==> src/rtl/softmax_norm.sv <==
// Softmax normalization back-end: buffers N exp words, accumulates their sum,
// then emits each element divided by the sum as saturating UQ0.16.
module softmax_norm #(
  parameter int N  = 8,
  parameter int QB = 17
) (
  input  logic        clk,
  input  logic        rst_n,
  input  logic        in_valid,
  output logic        in_ready,
  input  logic [20:0] in_exp,
  output logic        out_valid,
  input  logic        out_ready,
  output logic [15:0] out_prob,
  output logic        out_last
);

  localparam int IW = $clog2(N);
  localparam int SW = 32 + IW;   // sum of N 32-bit words cannot overflow
  localparam int RW = SW + 1;    // partial remainder is < 2*sum after the shift

  typedef enum logic [1:0] {ST_LOAD, ST_DIV, ST_HOLD} state_t;

  state_t          state_q, state_d;
  logic [IW-1:0]   idx_q;
  logic [SW-1:0]   sum_q;
  logic [RW-1:0]   rem_q;
  logic [QB-2:0]   q_q;
  logic [4:0]      bit_cnt_q;
  logic [31:0]     buf_mem [N];

  logic [4:0]      p_clamped;
  logic [31:0]     fx;
  logic            in_hs, out_hs, idx_last, div_done;
  logic            sum_nz, ge, q_bit;
  logic [RW-1:0]   diff, rem_next;
  logic [QB-1:0]   q_full;
  logic [15:0]     prob_sat;

  // Word decode: value = m * 2^(p-16), positions above 16 clamp to 16.
  assign p_clamped = (in_exp[20:16] > 5'd16) ? 5'd16 : in_exp[20:16];
  assign fx        = {16'h0000, in_exp[15:0]} << p_clamped;

  assign in_ready = (state_q == ST_LOAD);
  assign in_hs    = in_valid && in_ready;
  assign out_hs   = out_valid && out_ready;
  assign idx_last = (idx_q == IW'(N - 1));
  assign div_done = (state_q == ST_DIV) && (bit_cnt_q == 5'(QB - 1));

  // Restoring step: the remainder is pre-scaled so the first compare decides
  // the 2^16 bit; a zero divisor gates every quotient bit to 0.
  assign sum_nz   = (sum_q != '0);
  assign ge       = (rem_q >= RW'(sum_q));
  assign diff     = rem_q - RW'(sum_q);
  assign q_bit    = ge && sum_nz;
  assign rem_next = ge ? (diff << 1) : (rem_q << 1);
  assign q_full   = {q_q, q_bit};
  assign prob_sat = q_full[QB-1] ? 16'hFFFF : q_full[15:0];

  // NOTE: always_comb assigns every output a default first, so no path leaves a latch.
  always_comb begin
    state_d = state_q;
    case (state_q)
      ST_LOAD: if (in_hs && idx_last) state_d = ST_DIV;
      ST_DIV:  if (div_done)          state_d = ST_HOLD;
      ST_HOLD: if (out_hs)            state_d = idx_last ? ST_LOAD : ST_DIV;
      default:                        state_d = ST_LOAD;
    endcase
  end

  // NOTE: sequential state uses non-blocking assignments so every flop samples pre-edge values.
  always_ff @(posedge clk or negedge rst_n) begin
    if (!rst_n) state_q <= ST_LOAD;
    else        state_q <= state_d;
  end

  // NOTE: the vector buffer has no reset; each slot is rewritten before it is read.
  always_ff @(posedge clk) begin
    if (in_hs) buf_mem[idx_q] <= fx;
  end

  always_ff @(posedge clk or negedge rst_n) begin
    if (!rst_n) begin
      idx_q     <= '0;
      sum_q     <= '0;
      rem_q     <= '0;
      q_q       <= '0;
      bit_cnt_q <= '0;
      out_valid <= 1'b0;
      out_prob  <= '0;
      out_last  <= 1'b0;
    end else begin
      case (state_q)
        ST_LOAD: begin
          if (in_hs) begin
            sum_q <= sum_q + SW'(fx);
            if (idx_last) begin
              // Slot 0 was written on an earlier edge since N >= 2.
              idx_q     <= '0;
              rem_q     <= RW'(buf_mem[0]);
              bit_cnt_q <= '0;
            end else begin
              idx_q <= idx_q + 1'b1;
            end
          end
        end
        ST_DIV: begin
          rem_q     <= rem_next;
          q_q       <= q_full[QB-2:0];
          bit_cnt_q <= bit_cnt_q + 5'd1;
          if (div_done) begin
            out_valid <= 1'b1;
            out_prob  <= prob_sat;
            out_last  <= idx_last;
          end
        end
        ST_HOLD: begin
          if (out_hs) begin
            out_valid <= 1'b0;
            if (idx_last) begin
              idx_q <= '0;
              sum_q <= '0;
            end else begin
              idx_q     <= idx_q + 1'b1;
              rem_q     <= RW'(buf_mem[idx_q + 1'b1]);
              bit_cnt_q <= '0;
            end
          end
        end
        default: ;
      endcase
    end
  end

endmodule

==> config.mk <==
export PLATFORM = ihp-sg13g2
export DESIGN_NAME = softmax_norm
export DESIGN_NICKNAME = d
export VERILOG_FILES = /design/src/rtl/softmax_norm.sv
export SDC_FILE = /design/constraint.sdc
export NUM_CORES = 1
export LEC_CHECK = 0
export BUFFER_PORTS_ARGS = -buffer_cell sg13g2_buf_4
export CAP_MARGIN = 5
export CORE_MARGIN = 17
export CORE_UTILIZATION = 30
export CTS_CLUSTER_DIAMETER = 100
export DETAILED_ROUTE_END_ITERATION = 8
export GPL_TIMING_DRIVEN = 0
export MAX_ROUTING_LAYER = Metal4
export SETUP_SLACK_MARGIN = 0.02
export SLEW_MARGIN = 20
export SYNTH_ARGS = -nofsm -noshare
export SYNTH_HDL_FRONTEND = slang
export SYNTH_SLANG_ARGS = --single-unit
==> constraint.sdc <==
create_clock -name clk -period 3.44 [get_ports clk]
set_input_delay 0.344 -clock clk [delete_from_list [all_inputs] [get_ports clk]]
set_output_delay 0.344 -clock clk [all_outputs]
set_load 0.01 [all_outputs]
Word level (Yosys, flattened, before mapping)
Memories as Yosys holds them, arrays and structs flattened.
Index checks and enable logic that the tools add are counted.
{"block": "classes", "addsub": 4, "magnitude_cmp": 2, "n_eq_ne": 11, "n_shift": 1, "mux": 31, "reduce_logical": 16}
{"cell": "$mux W36", "count": 5}
{"cell": "$pmux W36 S3", "count": 1}
{"cell": "$mux W35", "count": 3}
{"cell": "$pmux W35 S2", "count": 1}
{"cell": "$ge A36 B35 Y1", "count": 1}
{"cell": "$add A35 B32 Y35", "count": 1}
{"cell": "$reduce_bool A35 Y1", "count": 1}
{"cell": "$sub A35 B35 Y35", "count": 1}
{"cell": "$shl A16 B5 Y32", "count": 1}
{"cell": "$mux W5", "count": 5}
{"cell": "$mux W16", "count": 1}
{"cell": "$pmux W5 S3", "count": 1}
{"cell": "$mux W3", "count": 3}
{"cell": "$reduce_and A3 Y1", "count": 3}
{"cell": "$ne A2 B2 Y1 const B", "count": 4}
{"cell": "$mux W2", "count": 3}
{"cell": "$ne A2 B1 Y1 const B", "count": 3}
{"cell": "$pmux W2 S3", "count": 1}
{"cell": "$pmux W3 S2", "count": 1}
{"cell": "$add A5 B1 Y5 const B", "count": 1}
{"cell": "$eq A5 B5 Y1 const B", "count": 1}
{"cell": "$gt A5 B5 Y1 const B", "count": 1}
{"cell": "$logic_and A1 B1 Y1", "count": 5}
{"cell": "$mux W1", "count": 5}
{"cell": "other kinds (11)", "count": 12}
{"block": "word_totals", "ff_bits": 115, "ramBits": 256, "input_bits": 25, "output_inout_bits": 19, "wordCells": 75, "memories": 1}
{"name": "buf_mem", "words": 8, "word_bits": 32, "read_ports": 2, "rd_ports_with_merged_regs": 0, "wr": 1, "line_no": "30", "source": "logic [31:0] buf_mem [N];"}

Depth between registers and ports, before layout
Gate-level depths: netlist of the first run.
{"block": "logic_depth", "depth_word": 6, "depth_mapped": 27, "ltp_nobuf": 18}

Worst setup path before layout of the first run
No wires, ideal clock.
{"block": "synth_path", "path_type": "input port to flip-flop", "start": "input port in_exp[20]", "end": "register sum_q[34]", "setup_time_ns": 0.117, "arrival_time_ns": 3.003, "required_ns": 3.323, "slack_ns": 0.321, "stages": 22, "path_buffers": 5, "cell_sequence": "buf_8 nor2b_1 buf_4 buf_8 mux4_1 mux2_1 a221oi_1 xnor2_1 nor4_2 and2_1 buf_1 a221oi_1 or4_1 and2_2 nor3_2 nor4_2 nor4_1 nor4_2 o21ai_1 buf_4 and2_2 a21o_1"}
{"block": "synth_via", "elab_chain_len": 6}
{"item": "start: declaration", "line_no": "11", "source": "input logic [20:0] in_exp,"}
{"item": "$gt A5 B5 Y1", "line_no": "41", "source": "assign p_clamped = (in_exp[20:16] > 5'd16) ? 5'd16 : in_exp[20:16];"}
{"item": "$mux W5 (*)", "line_no": "41"}
{"item": "$shl A16 B5 Y32 (*)", "line_no": "42", "source": "assign fx = {16'h0000, in_exp[15:0]} << p_clamped;"}
{"item": "$add A35 B32 Y35 (*)", "line_no": "96", "source": "sum_q <= sum_q + SW'(fx);"}
{"item": "$mux W35 (*)", "line_no": "95", "source": "if (in_hs) begin"}
{"item": "$pmux W35 S2 (*)", "line_no": "93", "source": "case (state_q)"}
{"item": "end signal: assignment", "line_no": "96"}
{"item": "end: declaration", "line_no": "26", "source": "logic [SW-1:0] sum_q;"}
Mark *: on every way between the ends. The rest lies on a longest branch, timed or not. The select of a mux whose other input is x is not followed.
A chain may end at the register's enable or synchronous reset.

Worst setup path after layout of the first run
{"block": "layout_path", "start": "input port in_exp[16]", "end": "register sum_q[34]"}
The elaborated chain is that of the path after synthesis.

==> results.md, run 1 <==
| Step | Parameter | Reported |
|---|---|---|
| outcome | Run status | finished clean |
| yosys | Synthesized instance count | 2,575 |
| yosys | Area of the mapped netlist | 40,400 sq um |
| clock network | Clock latency of the later-clocked register in the worst-skew pair | 0.28 ns |
| sta | Final Cycle Share | 99.7% |
| placed design | Number of buffers added on ports | 23 |
| yosys | XOR/XNOR share of the synthesized area | 3.74% |
| sta | Measured slew at the worst slew-check pin | 0.514 ns |
| sta | Setup slack after layout | 0.00986 ns |
| yosys | Cell type contributing the most total cell area after synthesis | sg13g2_dfrbpq_1 |
| placed design | HPWL Detailed | 81,500 um |
| yosys | Sequential share of the synthesized area | 45.0% |
| power and ir drop | Peak supply drop | 9.48 mV |
| worst setup path | Category of the critical setup timing path | input port to register |
| sta | Achievable Freq | 292 MHz |
| yosys | Largest family of logic cells by synthesized area | compound AO/OA/AOI/OAI gates |
| worst setup path | Critical path's top delay family | buffers and inverters |
| cells and area | Fillers | 8,486 |
| cells and area | Fraction of the core area covered by cells at the end of the flow | 35.6% |
| yosys | Commonest cells in the synthesized netlist | 442 x sg13g2_o21ai_1, 371 x sg13g2_dfrbpq_1, 354 x sg13g2_nand2_1 |
| worst setup path | Cell at the slowest stage of the critical path | sg13g2_a221oi_1 |
| cells and area | Proportion of layout cells with a drive suffix above 1 | 6.76% |
| yosys | Number of distinct standard cells referenced by the synthesized netlist | 40 |
| clock network | Clock-pin slew on the worst setup and hold paths | 0.03 ns |
| sta | Setup Skew | 0.00549 ns |
| global routing | Number of global-route vias before repair | 20,200 |
| yosys | Number of flip-flops and latches in the synthesized netlist | 371 |
| die | Core Box Area | 133,000 sq um |
| global routing | Total routing resource utilization after global routing | 11.2% |
| drt | Number of design-rule violations left by the first detailed-router iteration | 1,363 |
| yosys | Multiplexer area fraction after synthesis | 8.83% |
| die | Area of the die | 161,000 sq um |
| die | Number of core rows | 96 |
| sta | Max-slew headroom at the worst pin | 79.5% |
| die | Vertical die dimension | 401 um |
| yosys | Cell with the most instances after synthesis | sg13g2_o21ai_1 |
| cells and area | Post-layout nets | 3,190 |
| die | Number of well taps | 0 |
| worst setup path | Arrival time of the worst setup path | 3.60 ns |
| drt | Metal2 routed wirelength after detailed routing | 50,100 um |
| yosys | Fraction of the mapped netlist area in compound gates | 17.4% |
| drt | Metal3 wirelength from detailed routing | 47,300 um |
| drt | Detailed Routing Iterations Pass 1 | 5 |
| yosys | Share of the synthesized area in the top cell type | 45.0% |
| global routing | Antenna violations before repair | 0 |
| clock network | CTS tree | built |
| worst setup path | Largest incremental delay on the critical path | 0.23 ns |
| clock network | Htree depth | 3 |
| sta | Final slew viol count | 0 |
| sta | Tmin final | 3.43 ns |
| sta | RSZ-0062 raised after global routing | true |
| placed design | Worst setup timing slack at the placement stage | -0.848 ns |
| global routing | Remaining Overflow, GRT | 0 |
| worst setup path | Data required time of the critical path | 3.61 ns |
| clock network | Clock sink count | 371 |
| worst setup path | Critical path fanouts, max | 8 |
| drt | Residual DRC count | 0 |
| clock network | Number of hold buffers added after cts | 0 |
| drt | Via total after detailed routing | 20,300 |
| clock network | Inserted Clock Buffers | 56 |
| yosys | Most area-consuming cells after synthesis | sg13g2_dfrbpq_1 45%, sg13g2_o21ai_1 9.9%, sg13g2_mux4_1 7.2% |
| cells and area | Number of antenna cells inserted | 0 |
| yosys | Post-synthesis share of cell area spent on and, or, nand and nor gates | 17.3% |
| drt | Post-route antenna net violation count | 0 |
| power and ir drop | Static leakage | 5580 nW |
| clock network | CTS Root Buffer Type | sg13g2_buf_16 |
| power and ir drop | Power Density | 388 nW/um^2 |
| die | Initial Utilization | 30.4% |
| worst setup path | Worst path bufs/invs | 11 |
| die | Count of pins on the block boundary | 44 |
| sta | Final hold viol count | 0 |
| die | Die W | 401 um |
| placed design | Final RePlAce weighted congestion | 0.629 |
| cells and area | Layout overhead on the synthesized area | 17.3% |
| global routing | Global-route wire length before repair | 152,000 um |
| drt | Detail-routed via count per cell | 6.43 |
| yosys | Avg Cell Area, Syn | 15.7 sq um |
| drt | Wire length per cell | 32.6 um |
| clock network | Maximum root-to-sink buffer count | 3 |
| sta | Max-fanout violation count | 0 |
| yosys | Number of synthesis warnings | 1 |
| yosys | Commonest register cell after synthesis | sg13g2_dfrbpq_1 |
| worst setup path | Sort of element at the end of the critical path | register |
| sta | Final setup fails | 0 |
| worst setup path | Critical Path Source Type | input port |
| hold path | Tightest Hold Check Type | register to register |
| drt | Total Wirelength | 103,000 um |
| job | Max Cap Violations | 0 |
| global routing | Largest net degree at the start of global routing | 9 |
| drt | Detail Route Metal4 WL | 5730 um |
| drt | Top routing layer in use | Metal4 |
-- worst paths after layout --
kind	from	to	slack, ns	depth (start not counted)
setup / recovery	in_exp[16]	sum_q[34]	0.01	29
hold / removal	buf_mem[5][28]	buf_mem[5][28]	0.28	2
setup reg to reg	sum_q[0]	sum_q[34]	0.14	23
hold reg to reg	buf_mem[5][28]	buf_mem[5][28]	0.28	2
max in group asynchronous	rst_n	rem_q[5]	2.04	6
min in group asynchronous	rst_n	sum_q[33]	0.47	2
-- layout by cell type, fill, tap and decap left out, types with 39 or more instances in the layout --
cell type and count:
sg13g2_buf_4 48, sg13g2_o21ai_1 442, sg13g2_xnor2_1 86, sg13g2_a21oi_1 166
sg13g2_a22oi_1 68, sg13g2_dfrbpq_1 371, sg13g2_nand2b_1 39, sg13g2_nand3_1 42
sg13g2_nand2_1 352, sg13g2_buf_1 479, sg13g2_buf_16 58, sg13g2_buf_2 53
sg13g2_tiehi 256, sg13g2_nor2b_1 58, sg13g2_mux4_1 76, sg13g2_nor2_1 177
sg13g2_inv_1 96
-- registers in the layout (all words and copies together), names as in the netlist --
| register | flops |
|---|---|
| idx_q | 3 |
| out_prob | 16 |
| out_valid | 1 |
| bit_cnt_q | 5 |
| rem_q | 36 |
| q_q | 16 |
| buf_mem | 256 |
| sum_q | 35 |
| state_q | 2 |
| out_last | 1 |
-- tightest hold or removal path, stage by stage (launching register included) --
cell,delay [ns]
sg13g2_dfrbpq_1,0.17
sg13g2_nand2_1,0.04
sg13g2_o21ai_1,0.04
-- power by group --
group          internal (W)  switching, W
clock network       0.00241       0.00131
registers           0.00781      0.000461
logic               0.00289       0.00349
total                0.0131       0.00526
-- timing repair --
action	CTS	global route
pin swaps	7	43
endpoints found under the setup margin	37	38
setup buffers	8	50
resized for setup	16	54
-- metal layers --
metal,global-route usage [%],up-vias
Metal5,-,-
Metal4,0.580,0
Metal3,13.6,722
Metal2,19.0,9525
Metal1,-,10100
-- final cells by class --
type | count | area [sq um] | share of cell area [%]
clock buffer | 57 | 2590 | 5.46
clock inverter | 3 | 20.0 | 0.0421
tie | 256 | 1860 | 3.92
sequential | 371 | 18200 | 38.4
multi-input combinational | 1790 | 19200 | 40.6
buffer | 311 | 2590 | 5.47
inverter | 98 | 539 | 1.14
timing repair buffer | 281 | 2370 | 4.99
-- cells by family (layout without fill, tap and decap cells) --
kind of cell,count (synthesis),after routing
AND/OR/NAND/NOR,838,838
XOR/XNOR,104,104
buffers and inverters,413,750
multiplexers,113,113
AO/OA/AOI/OAI,735,735
flip-flops,371,371
other,1,256
-- stage by stage --
step	instances	TNS, ns	hold slack [ns]	power, W	area [sq um]
floorplan	2830	0	0.262	0.0127	42200
global placement	2853	-1.04	0.271	0.0142	42600
detailed placement	3053	-9.70	0.276	0.0145	44000
CTS	3121	0	0.252	0.0182	46800
global route	3167	-0.131	0.259	0.0192	47400
finish	3167	0	0.280	0.0184	47400
Power figures use the tool's default switching activity.
==> inputs of run 2 (changes only) <==
--- a/config.mk
+++ b/config.mk
@@ -9,6 +9,7 @@
 export CAP_MARGIN = 5
 export CORE_MARGIN = 17
 export CORE_UTILIZATION = 30
+export CTS_BUF_LIST = sg13g2_buf_4 sg13g2_buf_8
 export CTS_CLUSTER_DIAMETER = 100
 export DETAILED_ROUTE_END_ITERATION = 8
 export GPL_TIMING_DRIVEN = 0
==> run 2 against run 1 <==
Net effect: wire length is 0.72% lower; utilization shrank 1.2 points; sequential cell count stayed put; sequential power is essentially flat; first-iteration DRC count down 1.5%; power shrank 7.7%; critical path type unchanged; worst setup slack better by 0.047 ns; cell area is 3.3% lower.
==> results.md, run 2 (synthesized netlist as in run 1, its figures left out) <==
| Step | Parameter | Reported | Change |
|---|---|---|---|
| drt | Detailed Routing Iterations Pass 1 | 7 | was 5 |
| worst setup path | Dominant cell type by count on the critical path | sg13g2_buf_4 |  |
| cells and area | Number of antenna cells inserted | 0 | unchanged |
| global routing | Antenna violations before repair | 0 | unchanged |
| clock network | Clock latency of the later-clocked register in the worst-skew pair | 0.33 ns | was 0.28 ns |
| hold path | Hold endpoint | out_valid | was buf_mem[5][28] |
| drt | Wire length per cell | 32.6 um | about the same |
| global routing | Total routing resource utilization after global routing | 11.2% | about the same |
| job | Max Cap Violations | 0 | unchanged |
| sta | Final hold viol count | 0 | unchanged |
| sta | Setup Skew | 0.0207 ns | was 0.00549 ns |
| worst setup path | Category of the critical setup timing path | input port to register | unchanged |
| global routing | Remaining Overflow, GRT | 0 | unchanged |
| die | Area of the die | 161,000 sq um | unchanged |
| power and ir drop | Peak supply drop | 7.82 mV | was 9.48 mV |
| cells and area | Fraction of the core area covered by cells at the end of the flow | 34.5% | was 35.6% |
| power and ir drop | Power share of the sequential group | 48.7% | was 45.0% |
| worst setup path | Worst r2r src | sum_q[0] | unchanged |
| worst setup path | Largest incremental delay on the critical path | 0.25 ns | was 0.23 ns |
| cells and area | Most used cells in the layout excluding fill and tap cells | 459 x sg13g2_buf_1, 442 x sg13g2_o21ai_1, 371 x sg13g2_dfrbpq_1 | was 479 x sg13g2_buf_1, 442 x sg13g2_o21ai_1, 371 x sg13g2_dfrbpq_1 |
| global routing | Largest net degree at the start of global routing | 9 | unchanged |
| placed design | Number of buffers added on ports | 23 | unchanged |
| clock network | Maximum root-to-sink buffer count | 3 | unchanged |
| cells and area | Register bank with the most flops | buf_mem | unchanged |
| sta | Achievable Freq | 296 MHz | was 292 MHz |
| die | Count of pins on the block boundary | 44 | unchanged |
| sta | Max-fanout violation count | 0 | unchanged |
| worst setup path | Arrival time of the worst setup path | 3.59 ns | was 3.60 ns |
| cells and area | Proportion of layout cells with a drive suffix above 1 | 6.28% | was 6.76% |
| worst setup path | Critical path fanouts, max | 8 | unchanged |
| sta | Sum of negative setup slack | 0 ns | unchanged |
| drt | Detail-routed via count per cell | 6.41 | was 6.43 |
| worst setup path | Critical Path Source Type | input port | unchanged |
| die | Number of well taps | 0 | unchanged |
| die | Vertical die dimension | 401 um | unchanged |
| cells and area | Layout overhead on the synthesized area | 13.4% | was 17.3% |
| cells and area | Fillers | 8,636 | was 8,486 |
| sta | Final setup fails | 0 | unchanged |
| hold path | Tightest Hold Check Type | input port to register | was register to register |
| global routing | Global-route wire length before repair | 151,000 um | was 152,000 um |
| drt | Number of design-rule violations left by the first detailed-router iteration | 1,343 | was 1,363 |
| worst setup path | Sort of element at the end of the critical path | register | unchanged |
| sta | Final Cycle Share | 98.4% | was 99.7% |
| power and ir drop | Part of the power in the clock network | 13.9% | was 20.3% |
| power and ir drop | Static leakage | 5630 nW | was 5580 nW |
| power and ir drop | Net switching share of the total power | 29.8% | was 28.6% |
| clock network | Number of hold buffers added after cts | 0 | unchanged |
| worst setup path | Data required time of the critical path | 3.64 ns | was 3.61 ns |
| worst setup path | Cell count of the worst reg-to-reg path | 23 | unchanged |
| clock network | CTS Root Buffer Type | sg13g2_buf_8 | was sg13g2_buf_16 |
| cells and area | Most frequent standard cell in the layout excluding fill and tap cells | sg13g2_buf_1 | unchanged |
| sta | Max-slew headroom at the worst pin | 78.9% | was 79.5% |
| sta | Final slew viol count | 0 | unchanged |
| worst setup path | Cell at the slowest stage of the critical path | sg13g2_or4_1 | was sg13g2_a221oi_1 |
| sta | Tmin final | 3.38 ns | was 3.43 ns |
| sta | Measured slew at the worst slew-check pin | 0.528 ns | was 0.514 ns |
| clock network | Htree depth | 3 | unchanged |
| die | Number of core rows | 96 | unchanged |
| outcome | Run status | finished clean | unchanged |
| cells and area | Largest registers in the final layout | buf_mem (256), rem_q (36), sum_q (35) | unchanged |
| power and ir drop | Combinational power share | 37.4% | was 34.7% |
| worst setup path | Critical R2R Capture | sum_q[34] | unchanged |
| placed design | Final RePlAce weighted congestion | 0.629 | unchanged |
| hold path | Depth of the worst hold-timing path | 3 | was 2 |
| clock network | Clock sink count | 371 | unchanged |
| cells and area | Post-layout nets | 3,161 | was 3,190 |
| worst setup path | Register-to-register setup slack | 0.18 ns | was 0.14 ns |
| global routing | Number of global-route vias before repair | 20,200 | about the same |
| die | Die W | 401 um | unchanged |
| power and ir drop | Power Density | 370 nW/um^2 | was 388 nW/um^2 |
| drt | Post-route antenna net violation count | 0 | unchanged |
| die | Initial Utilization | 30.4% | unchanged |
| power and ir drop | Internal power component | 0.0119 W | was 0.0131 W |
| drt | Residual DRC count | 0 | unchanged |
| power and ir drop | Reported net switching power | 0.00506 W | was 0.00526 W |
| die | Core Box Area | 133,000 sq um | unchanged |
| placed design | HPWL Detailed | 81,500 um | unchanged |
| drt | Total Wirelength | 102,000 um | was 103,000 um |
| hold path | Start point of the worst hold path | out_ready | was buf_mem[5][28] |
| clock network | Clock-pin slew on the worst setup and hold paths | 0.03 ns | about the same |
| drt | Via total after detailed routing | 20,100 | was 20,300 |
| cells and area | Number of flip-flops in the largest register | 256 | unchanged |
| clock network | Inserted Clock Buffers | 56 | unchanged |
| clock network | CTS tree | built | unchanged |
-- run 2: cell count changes in the layout (fill, tap and decap cells not counted), moves of 3 or more --
cell and change:
sg13g2_buf_16 -57, sg13g2_buf_1 -20, sg13g2_buf_2 -3, sg13g2_buf_8 +54, sg13g2_buf_4 -3
-- run 2: area by class of cell --
cell class | count | area, sq um | area share (%)
Multi-Input combinational cell | 1790 | 19200 | 41.9
Timing Repair Buffer | 250 | 2080 | 4.55
Buffer | 313 | 2590 | 5.65
Clock inverter | 3 | 20.0 | 0.0436
Clock buffer | 57 | 1340 | 2.94
Sequential cell | 371 | 18200 | 39.7
Inverter | 98 | 537 | 1.17
Tie cell | 256 | 1860 | 4.06
-- run 2: what timing repair did --
| item | in CTS | in global routing |
|---|---|---|
| gates resized for setup | 12 | 36 |
| setup buffers | 8 | 19 |
| pin swaps | 7 | 34 |
| setup endpoints to repair | 37 | 33 |
-- run 2: how the worst max path moves through the flow --
stage | startpoint | cells past startpoint | endpoint
2_1_floorplan | in_exp[20] | 22 | sum_q[34]
6_report | in_exp[16] | 26 | sum_q[34]
4_1_cts | in_exp[18] | 27 | sum_q[34]
3_3_place_gp | in_exp[16] | 25 | sum_q[34]
5_1_grt | in_exp[20] | 28 | sum_q[34]
3_5_place_dp | in_exp[16] | 28 | sum_q[34]
-- run 2: worst max-delay path, delay by kind of cell --
kind            cells  cell delay (ns)
xor+xnor            1             0.09
buf+inv             8             0.89
simple gates        9             1.18
compound gates      7             0.89
mux                 1             0.17
-- run 2: per-stage QoR --
step / setup WS, ns / instances / hold slack, ns / instance area, sq um / power, W
finish: 0.0567 / 3138 / 0.272 / 45800 / 0.0170
detailed placement: -0.848 / 3053 / 0.276 / 44000 / 0.0145
global route: -0.0243 / 3138 / 0.211 / 45800 / 0.0178
global placement: -0.273 / 2853 / 0.271 / 42600 / 0.0142
floorplan: 0.321 / 2830 / 0.262 / 42200 / 0.0127
CTS: 0.0128 / 3121 / 0.215 / 45500 / 0.0168
-- run 2: power groups by stage --
| stage | registers [W] | clock network (W) | logic (W) |
|---|---|---|---|
| final | 0.00825 | 0.00236 | 0.00635 |
| after global routing | 0.00835 | 0.00251 | 0.00690 |
| after CTS | 0.00825 | 0.00236 | 0.00620 |
| after detailed placement | 0.00832 | 0 | 0.00616 |
| after global placement | 0.00829 | 0 | 0.00588 |
| after floorplan | 0.00817 | 0 | 0.00455 |
-- run 2: per-layer routing --
| layer | vias to the layer above | wire length (um) | global-route usage [%] | share of wire [%] |
|---|---|---|---|---|
| Metal1 | 10000 | - | - | - |
| Metal2 | 9442 | 49700 | 18.9 | 49 |
| Metal3 | 651 | 47200 | 13.6 | 46 |
| Metal4 | 0 | 5430 | 0.543 | 5.3 |
| Metal5 | - | 0 | - | 0 |
==> inputs of run 3 (changes only) <==
--- a/config.mk
+++ b/config.mk
@@ -8,7 +8,7 @@
 export BUFFER_PORTS_ARGS = -buffer_cell sg13g2_buf_4
 export CAP_MARGIN = 5
 export CORE_MARGIN = 17
-export CORE_UTILIZATION = 30
+export CORE_UTILIZATION = 35
 export CTS_BUF_LIST = sg13g2_buf_4 sg13g2_buf_8
 export CTS_CLUSTER_DIAMETER = 100
 export DETAILED_ROUTE_END_ITERATION = 8
==> run 3 against run 2 <==
Net effect: die area down 13%; utilization up 5.6 points; clock-buffer cell count unchanged; via count down 0.32%; first-iteration DRC count down 8.8%; sequential cell count unchanged; maximum frequency down 1.0%; cell area about the same; combinational power down 0.9%; register-to-register slack worse by 0.05 ns.
==> results.md, run 3 (synthesized netlist as in run 1, its figures left out) <==
| Step | Parameter | Reported | Change |
|---|---|---|---|
| die | Vertical die dimension | 374 um | was 401 um |
| drt | Total Wirelength | 101,000 um | was 102,000 um |
| drt | Metal3 wirelength from detailed routing | 46,900 um | was 47,200 um |
| die | Area of the die | 140,000 sq um | was 161,000 sq um |
| cells and area | Post-layout nets | 3,156 | was 3,161 |
| die | Core Box Area | 114,000 sq um | was 133,000 sq um |
| cells and area | Register bank with the most flops | buf_mem | unchanged |
| power and ir drop | Power share of the sequential group | 48.8% | was 48.7% |
| clock network | CTS Root Buffer Type | sg13g2_buf_8 | unchanged |
| cells and area | Most used cells in the layout excluding fill and tap cells | 455 x sg13g2_buf_1, 442 x sg13g2_o21ai_1, 371 x sg13g2_dfrbpq_1 | was 459 x sg13g2_buf_1, 442 x sg13g2_o21ai_1, 371 x sg13g2_dfrbpq_1 |
| sta | Tmin final | 3.42 ns | was 3.38 ns |
| drt | Number of design-rule violations left by the first detailed-router iteration | 1,225 | was 1,343 |
| worst setup path | Endpoint of the most critical setup path | sum_q[34] | unchanged |
| die | Count of pins on the block boundary | 44 | unchanged |
| clock network | Clock latency of the later-clocked register in the worst-skew pair | 0.33 ns | about the same |
| placed design | Worst setup timing slack at the placement stage | -0.836 ns | was -0.848 ns |
| drt | Residual DRC count | 0 | unchanged |
| worst setup path | Data required time of the critical path | 3.64 ns | about the same |
| drt | Detail Route Metal4 WL | 4880 um | was 5430 um |
| clock network | Maximum root-to-sink buffer count | 3 | unchanged |
| drt | Metal2 routed wirelength after detailed routing | 49,100 um | was 49,700 um |
| clock network | Clock-pin slew on the worst setup and hold paths | 0.03 ns | about the same |
| sta | Achievable Freq | 293 MHz | was 296 MHz |
| global routing | Remaining Overflow, GRT | 0 | unchanged |
| cells and area | Proportion of layout cells with a drive suffix above 1 | 6.00% | was 6.28% |
| global routing | Number of global-route vias before repair | 20,100 | was 20,200 |
| global routing | Largest net degree at the start of global routing | 9 | unchanged |
| global routing | Total routing resource utilization after global routing | 12.8% | was 11.2% |
| worst setup path | Register-to-register setup slack | 0.13 ns | was 0.18 ns |
| power and ir drop | Combinational power share | 37.2% | was 37.4% |
| worst setup path | Critical R2R Capture | sum_q[31] | was sum_q[34] |
| cells and area | Largest registers in the final layout | buf_mem (256), rem_q (36), sum_q (35) | unchanged |
| sta | Final Cycle Share | 99.4% | was 98.4% |
| placed design | Number of buffers added on ports | 23 | unchanged |
| drt | Wire length per cell | 32.2 um | was 32.6 um |
| sta | Setup slack after layout | 0.0221 ns | was 0.0567 ns |
| sta | Max-fanout violation count | 0 | unchanged |
| cells and area | Number of flip-flops in the largest register | 256 | unchanged |
| sta | Max-slew headroom at the worst pin | 80.2% | was 78.9% |
| global routing | Antenna violations before repair | 1 | was 0 |
| worst setup path | Critical Path Source Type | input port | unchanged |
| sta | Final slew viol count | 0 | unchanged |
| clock network | Htree depth | 3 | unchanged |
| clock network | CTS tree | built | unchanged |
| drt | Via total after detailed routing | 20,100 | about the same |
| cells and area | Fraction of the core area covered by cells at the end of the flow | 40.1% | was 34.5% |
| cells and area | Layout overhead on the synthesized area | 13.3% | was 13.4% |
| worst setup path | Cell count of the worst reg-to-reg path | 23 | unchanged |
| worst setup path | Category of the critical setup timing path | input port to register | unchanged |
| power and ir drop | Net switching share of the total power | 29.6% | was 29.8% |
| drt | Detail-routed via count per cell | 6.40 | was 6.41 |
| power and ir drop | Peak supply drop | 10.6 mV | was 7.82 mV |
| die | Number of core rows | 89 | was 96 |
| power and ir drop | Internal power component | 0.0119 W | about the same |
| clock network | Clock sink count | 371 | unchanged |
| sta | Sum of negative setup slack | 0 ns | unchanged |
| cells and area | Non-filler instance count after layout | 3,134 | was 3,138 |
| sta | Setup Skew | 0.0193 ns | was 0.0207 ns |
| sta | Final hold viol count | 0 | unchanged |
| die | Die W | 374 um | was 401 um |
| placed design | Placed cells | 3,053 | unchanged |
| power and ir drop | Power Density | 369 nW/um^2 | was 370 nW/um^2 |
| power and ir drop | Static leakage | 4470 nW | was 5630 nW |
| power and ir drop | Reported net switching power | 0.00500 W | was 0.00506 W |
| sta | Measured slew at the worst slew-check pin | 0.496 ns | was 0.528 ns |
| clock network | Inserted Clock Buffers | 56 | unchanged |
| outcome | Run status | finished clean | unchanged |
| drt | Detailed Routing Iterations Pass 1 | 5 | was 7 |
| die | Number of well taps | 0 | unchanged |
| die | Initial Utilization | 35.4% | was 30.4% |
| job | Max Cap Violations | 0 | unchanged |
| placed design | Final RePlAce weighted congestion | 0.633 | was 0.629 |
| worst setup path | Worst r2r src | sum_q[0] | unchanged |
| sta | Final setup fails | 0 | unchanged |
| worst setup path | Arrival time of the worst setup path | 3.62 ns | was 3.59 ns |
| worst setup path | Sort of element at the end of the critical path | register | unchanged |
| worst setup path | Critical path fanouts, max | 8 | unchanged |
| global routing | Global-route wire length before repair | 149,000 um | was 151,000 um |
| power and ir drop | Part of the power in the clock network | 13.9% | about the same |
| clock network | Number of hold buffers added after cts | 0 | unchanged |
| hold path | Tightest Hold Check Type | input port to register | unchanged |
| worst setup path | Critical path launch point | in_exp[1] | was in_exp[16] |
| placed design | HPWL Detailed | 80,500 um | was 81,500 um |
| drt | Post-route antenna net violation count | 0 | unchanged |
| cells and area | Most frequent standard cell in the layout excluding fill and tap cells | sg13g2_buf_1 | unchanged |
-- run 3: critical path: stages --
cell	delay [ns]
sg13g2_buf_4	0.08
sg13g2_buf_1	0.18
sg13g2_and2_1	0.14
sg13g2_a22oi_1	0.07
sg13g2_buf_1	0.13
sg13g2_a221oi_1	0.17
sg13g2_buf_2	0.12
sg13g2_or2_2	0.08
sg13g2_nand3b_1	0.16
sg13g2_a221oi_1	0.22
sg13g2_nor4_2	0.10
sg13g2_a221oi_1	0.22
sg13g2_buf_4	0.17
sg13g2_a221oi_1	0.11
sg13g2_or4_1	0.27
sg13g2_and2_2	0.12
sg13g2_nor3_2	0.10
sg13g2_nor4_2	0.09
sg13g2_buf_1	0.09
sg13g2_nor4_2	0.15
sg13g2_nor4_2	0.07
sg13g2_o21ai_1	0.10
sg13g2_buf_4	0.13
sg13g2_and2_2	0.11
sg13g2_a21o_1	0.09
-- run 3: layout make-up --
type / instances / area [sq um]
timing repair buffer: 244 / 2070
fill: 7160 / 68400
clock buffer: 57 / 1340
antenna: 1 / 5.44
buffer: 314 / 2600
multi-input combinational: 1790 / 19200
sequential: 371 / 18200
tie: 256 / 1860
inverter: 98 / 535
clock inverter: 3 / 20.0
-- run 3: power by group through the flow --
stage / combinational (W) / sequential (W) / clock, W
2_1_floorplan: 0.00455 / 0.00817 / 0
3_3_place_gp: 0.00586 / 0.00829 / 0
3_5_place_dp: 0.00614 / 0.00832 / 0
4_1_cts: 0.00618 / 0.00825 / 0.00236
5_1_grt: 0.00688 / 0.00834 / 0.00251
6_report: 0.00629 / 0.00825 / 0.00236
-- run 3: layer usage --
metal   track usage, %  share of wire, %  vias up
Metal5               -                 0        -
Metal3            15.7                46      620
Metal1               -                 -    10000
Metal2            21.6                49     9401
Metal4           0.315               4.8        0
-- run 3: how the worst min path moves through the flow --
stage,startpoint,end,slack (ns),depth (start not counted)
global placement,buf_mem[6][22],buf_mem[6][22],0.27,2
floorplan,buf_mem[2][0],buf_mem[2][0],0.26,2
global route,out_ready,out_valid,0.21,3
detailed placement,buf_mem[6][31],buf_mem[6][31],0.28,2
finish,out_ready,out_valid,0.27,3
CTS,out_ready,out_valid,0.21,3
-- run 3: per-stage QoR --
| step | power, W | hold slack (ns) | area [sq um] |
|---|---|---|---|
| floorplan | 0.0127 | 0.262 | 42200 |
| global placement | 0.0142 | 0.271 | 42600 |
| detailed placement | 0.0145 | 0.276 | 44000 |
| CTS | 0.0168 | 0.210 | 45500 |
| global route | 0.0177 | 0.214 | 45800 |
| finish | 0.0169 | 0.269 | 45800 |
-- run 3: repair_timing --
action                     in CTS  in global routing
setup endpoints to repair      37                 33
gates resized for setup        11                 33
pin swaps                       8                 32
setup buffers                   5                 16
